<file path="src/rtl/io_port_bridge.sv">
// I/O bridge between the CPU's input_port/OUT/interrupt pins and external byte devices.
// Inbound bytes queue in an RX FIFO with an arrival interrupt; CPU OUT bytes queue in a TX FIFO.
module io_port_bridge #(
    parameter int DEPTH   = 4,
    parameter bit INTR_EN = 1'b1
) (
    input  logic                     clk,
    input  logic                     reset,
    input  logic                     ext_in_valid,
    input  logic [7:0]               ext_in_data,
    output logic                     ext_in_ready,
    output logic [7:0]               cpu_in_data,
    input  logic                     cpu_in_pop,
    output logic                     cpu_intr,
    input  logic                     cpu_out_valid,
    input  logic [7:0]               cpu_out_data,
    output logic                     ext_out_valid,
    output logic [7:0]               ext_out_data,
    input  logic                     ext_out_ready,
    output logic [$clog2(DEPTH):0]   rx_count,
    output logic                     tx_overflow,
    output logic [1:0]               intr_state_dbg
);
    localparam int PW = $clog2(DEPTH);
    localparam int CW = PW + 1;
    localparam logic [CW-1:0] FULL = CW'(DEPTH);

    typedef enum logic [1:0] {
        IDLE  = 2'd0,
        FIRE  = 2'd1,
        ARMED = 2'd2
    } intr_state_t;

    // Handshakes: a byte moves on a cycle where valid and ready are both high at the
    // rising edge; ready comes only from registered occupancy, so a full FIFO refuses
    // a write even when a read happens in the same cycle.

    logic [7:0]    rx_mem_q [DEPTH];
    logic [PW-1:0] rx_wptr_q, rx_rptr_q;
    logic [CW-1:0] rx_count_q, rx_count_d;
    logic          rx_wr, rx_rd;

    logic [7:0]    tx_mem_q [DEPTH];
    logic [PW-1:0] tx_wptr_q, tx_rptr_q;
    logic [CW-1:0] tx_count_q, tx_count_d;
    logic          tx_wr, tx_rd, tx_full;
    logic          tx_overflow_q;

    intr_state_t   intr_state_q, intr_state_d;

    assign ext_in_ready = (rx_count_q != FULL);
    assign rx_wr        = ext_in_valid & ext_in_ready;
    assign rx_rd        = cpu_in_pop & (rx_count_q != '0);
    assign rx_count_d   = rx_count_q + CW'(rx_wr) - CW'(rx_rd);

    assign tx_full      = (tx_count_q == FULL);
    assign tx_wr        = cpu_out_valid & ~tx_full;
    assign tx_rd        = ext_out_valid & ext_out_ready;
    assign tx_count_d   = tx_count_q + CW'(tx_wr) - CW'(tx_rd);

    // Head bytes fall through combinationally and read as zero while empty.
    assign cpu_in_data   = (rx_count_q != '0) ? rx_mem_q[rx_rptr_q] : 8'h00;
    assign ext_out_valid = (tx_count_q != '0);
    assign ext_out_data  = ext_out_valid ? tx_mem_q[tx_rptr_q] : 8'h00;
    assign rx_count      = rx_count_q;
    assign tx_overflow   = tx_overflow_q;

    always_ff @(posedge clk) begin
        if (rx_wr) rx_mem_q[rx_wptr_q] <= ext_in_data;
        if (tx_wr) tx_mem_q[tx_wptr_q] <= cpu_out_data;
    end

    always_ff @(posedge clk) begin
        if (reset) begin
            rx_wptr_q     <= '0;
            rx_rptr_q     <= '0;
            rx_count_q    <= '0;
            tx_wptr_q     <= '0;
            tx_rptr_q     <= '0;
            tx_count_q    <= '0;
            tx_overflow_q <= 1'b0;
        end else begin
            if (rx_wr) rx_wptr_q <= rx_wptr_q + PW'(1);
            if (rx_rd) rx_rptr_q <= rx_rptr_q + PW'(1);
            rx_count_q <= rx_count_d;
            if (tx_wr) tx_wptr_q <= tx_wptr_q + PW'(1);
            if (tx_rd) tx_rptr_q <= tx_rptr_q + PW'(1);
            tx_count_q <= tx_count_d;
            if (cpu_out_valid && tx_full) tx_overflow_q <= 1'b1;
        end
    end

    always_ff @(posedge clk) begin
        if (reset) intr_state_q <= IDLE;
        else       intr_state_q <= intr_state_d;
    end

    // FIRE also checks for emptiness so a pop in the pulse cycle cannot strand ARMED at zero.
    always_comb begin
        intr_state_d = intr_state_q;
        case (intr_state_q)
            IDLE:    if (INTR_EN && rx_wr && (rx_count_q == '0)) intr_state_d = FIRE;
            FIRE:    intr_state_d = (rx_count_d == '0) ? IDLE : ARMED;
            ARMED:   if (rx_count_d == '0) intr_state_d = IDLE;
            default: intr_state_d = IDLE;
        endcase
    end

    always_comb begin
        cpu_intr       = INTR_EN && (intr_state_q == FIRE);
        intr_state_dbg = intr_state_q;
    end
endmodule

</file>
<file path="config.mk">
export PLATFORM = asap7
export DESIGN_NAME = io_port_bridge
export DESIGN_NICKNAME = d
export VERILOG_FILES = /design/src/rtl/io_port_bridge.sv
export SDC_FILE = /design/constraint.sdc
export NUM_CORES = 1
export LEC_CHECK = 0
export BUFFER_PORTS_ARGS = -buffer_cell BUFx2_ASAP7_75t_R
export CORE_AREA = 2 2 14.9 15.1
export CORNER = BC
export CTS_BUF_LIST = BUFx2_ASAP7_75t_R BUFx4_ASAP7_75t_R BUFx8_ASAP7_75t_R
export DETAILED_ROUTE_END_ITERATION = 10
export DIE_AREA = 0 0 16.9 17.1
export GPL_ROUTABILITY_DRIVEN = 0
export PLACE_DENSITY_LB_ADDON = 0.3
export SKIP_LAST_GASP = 1
export SLEW_MARGIN = 10
export SYNTH_ARGS = -nofsm -noshare
export SYNTH_HDL_FRONTEND = slang
export SYNTH_SLANG_ARGS = --single-unit
</file>
<file path="constraint.sdc">
# times in ps, capacitances in fF
create_clock -name clk -period 680 [get_ports clk]
set_clock_uncertainty 15 [all_clocks]
set_input_delay 68 -clock clk [delete_from_list [all_inputs] [get_ports clk]]
set_output_delay 68 -clock clk [all_outputs]
set_load 1 [all_outputs]
</file>
==> flow_metrics.tcl <==
set metrics [dict create \
    ys_ff_latch 85 \
    fin_setup_tns_ps 0 \
    maxCapViolCount 0 \
    postCtsSetupRepairBufs 0 \
    via_per_inst 6.48 \
    regArea_sq_um 24.8 \
    most-common-layout-cells "DFFHQNx1 (85), INVx1 (83), AND3x1 (58)" \
    cts_inserted_buffers 9 \
    diodes 0 \
    synth_cells 481 \
    cp_max_fo 32 \
    m4_length_um 96 \
    post-place-ws_ps 404 \
    syn-num-nets 505 \
    dieArea_sq_um 289 \
    p_sw_share_pct 33.0 \
    synth-xor-area-share_pct 2.67 \
    root_buffer "BUFx4" \
    cts_tree "built" \
    cp.arrival_ps 252 \
    status "complete, no violations" \
    die_h_um 17.1 \
    post_drt_wl_per_cell_um 1.91 \
    drive_above_1_share_pct 35.5 \
    setup_viol 0 \
    rrSetupSlack_ps 408 \
    critPathLaunchType "flip-flop" \
    p_int_mw 0.612 \
    final_nets 535 \
    pwr-share-clk_pct 12.5 \
    place_area_sq_um 63.3 \
    syn2layout_area_growth_pct 7.83 \
    cts_resized 0 \
    fin_ws_ps 345 \
    slowest_delay_ps 108 \
    crit_end "cpu_in_data[6]" \
    grt.total_usage_pct 4.90 \
    finalCritPeriodShare_pct 49.2 \
    multiInputGateArea_sq_um 28.7 \
    clk_pin_slew_ps 20 \
    combPwrFrac_pct 42.2 \
    fin_crit_ps 335 \
    crit_buf_inv 1 \
    finalMaxSlewViolations 0 \
    seq_power_share_pct 45.3 \
    syn_avg_cell_area_sq_um 0.125 \
    insertion_delay_ps 49 \
    worstSetupPathDepth 3 \
    place_inst 594 \
    yosys.area_share.simple_pct 21.3 \
    portBuffers 46 \
    crit_family "flip-flops" \
    irDropWorstVdd_mv 2.49 \
    ff2ff_path_depth 8 \
    drc 0 \
    rows 47 \
    grt_overflow_total 0 \
    num_vias 3955 \
    instances_no_fill 610 \
    crit_chain "OA211x2, OA21x2, BUFx2" \
    wl_um 1160 \
    synth_comb_area_leader "compound AO/OA/AOI/OAI gates" \
    ys_warn_count 1 \
    grt_pass1_vias 3688 \
    synth_adder_area_share_pct 0.678 \
    synth_compound_area_share_pct 23.1 \
    cts.sinks 85 \
    p_leak_nw 39.0 \
    r2r_start "rx_count[1]" \
    dr_wl_m3_um 519 \
    clock_tree.buffer_depth 2 \
    crit_type "reg -> out" \
    hold_path.class "in -> reg" \
    min_path_cells 2 \
    die_w_um 16.9 \
    coreArea_sq_um 162 \
    fmax_mhz 2990 \
    power_density_nw_per_um2 14100 \
    drtIter0Drc 88 \
    cp.required_ps 597 \
    drt-m2-wl_um 513 \
    worst_setup_path_end_kind "output port" \
    nFillCells 825 \
    hold_violations 0 \
    synth_cell_types 32 \
    syn_area_sq_um 60.2 \
    rsz0062_at_grt "no" \
    total_power_mw 0.914 \
    antenna_left 0 \
    ys_seq_area_share_pct 41.2 \
    grt_pass1_wl_um 1840 \
    dpl.hpwl_um 842 \
    stdcell_area_sq_um 64.9 \
    r2r_end "intr_state_dbg[1]" \
    crit_path_top_delay_cell "DFFHQNx1" \
    worstMarginPinSlew_ps 195 \
    drt-pass1-iter-count 4 \
    grt_max_degree 33 \
    final_common_cell "DFFHQNx1" \
    start_util_pct 37.1 \
    h-tree-depth 3 \
    ioPinCount 47 \
    net-switching-power_mw 0.302 \
    maxSlewHeadroom_pct 39.2 \
    postCtsHoldBufs 0 \
]
## state kept, by name (all words and copies together), names as in the netlist, named ones only
| signal | cells |
|---|---|
| tx_overflow | 1 |
| rx_rptr_q | 2 |
| rx_count | 3 |
| tx_mem_q | 32 |
| tx_count_q | 3 |
| tx_rptr_q | 2 |
| rx_mem_q | 32 |
| rx_wptr_q | 2 |
| tx_wptr_q | 2 |
| intr_state_dbg | 2 |
## layer usage
layer | share of wire (%) | GRT usage [%] | vias to the layer above
M4 | 8.2 | 2.16 | 31
M2 | 44 | 11.3 | 2106
M6 | 0 | 0 | 0
M7 | 0 | 0 | -
M5 | 3.0 | 1.55 | 0
M3 | 45 | 8.99 | 172
M1 | - | - | 1646
## worst register-to-register path, delay by kind of cell (launching register included)
kind	cells	stage delay [ps]
fa+ha+maj	1	19
compound gates	1	10
flops	1	64
xor+xnor	2	53
simple gates	4	102
## cells by family (layout without fill, tap and decap cells)
kind of cell | Yosys count | after routing
AO/OA/AOI/OAI | 134 | 134
AND/OR/NAND/NOR | 139 | 139
XOR/XNOR | 10 | 10
buffers and inverters | 111 | 146
adder cells (fa/ha/maj) | 2 | 2
flip-flops | 85 | 85
## worst min path at each step
| stage | start | to | slack [ps] |
|---|---|---|---|
| 2_1_floorplan | rx_rptr_q[1] | flip-flop | 29 |
| 3_3_place_gp | rx_mem_q[3][5] | rx_mem_q[3][5] | 30 |
| 3_5_place_dp | rx_mem_q[2][5] | rx_mem_q[2][5] | 30 |
| 4_1_cts | reset | tx_wptr_q[1] | 18 |
| 5_1_grt | reset | rx_count[1] | 17 |
| 6_report | reset | intr_state_dbg[1] | 20 |
## power groups by stage
| stage | logic (mW) | registers (mW) | clock network [mW] |
|---|---|---|---|
| after floorplan | 0.353 | 0.400 | 0 |
| after global placement | 0.384 | 0.422 | 0 |
| after detailed placement | 0.386 | 0.423 | 0 |
| after CTS | 0.388 | 0.414 | 0.115 |
| after global routing | 0.406 | 0.420 | 0.121 |
| final | 0.386 | 0.414 | 0.114 |
## synthesized netlist by cell type
library cell  number  share of area (%)
AND2x2            14                2.0
AND2x4             1               0.24
AND3x1            58                8.4
AND4x1             1               0.17
AND5x1             1               0.19
AO21x1            39                5.7
AO21x2            19                3.2
AOI211x1           1               0.29
AOI21x1            3               0.58
BUFx12f            2               0.87
BUFx2             12                1.5
BUFx3              5               0.73
BUFx4f             1               0.19
BUFx6f             7                1.7
DFFHQNx1          85                 41
FAx1               2               0.68
INVx1             83                6.0
INVx2              1              0.097
NAND2x1           41                6.0
NAND2x2            3               0.73
NAND3x1            1               0.27
NAND3x2            1               0.48
NOR2x1             5               0.73
OA211x2           38                7.4
OA21x2            29                4.9
OA22x2             1               0.24
OAI21x1            4               0.78
OR2x2              4               0.58
OR3x1              1               0.15
OR4x1              8                1.4
XNOR2x2            8                2.1
XOR2x2             2               0.53
## metrics by stage
step | utilization (%) | hold slack (ps)
finish | 39.9 | 19.6
global route | 39.9 | 16.7
CTS | 39.9 | 18.2
detailed placement | 39.0 | 29.7
global placement | 39.0 | 29.7
floorplan | - | 28.5
## layout make-up
| type | instances | share of cell area (%) |
|---|---|---|
| multi-input combinational | 285 | 44.3 |
| sequential | 85 | 38.2 |
| inverter | 84 | 5.69 |
| timing repair buffer | 46 | 5.17 |
| tap | 94 | 4.22 |
| clock buffer | 11 | 1.80 |
| clock inverter | 5 | 0.652 |
No activity file was read; power rests on OpenSTA's default activity.
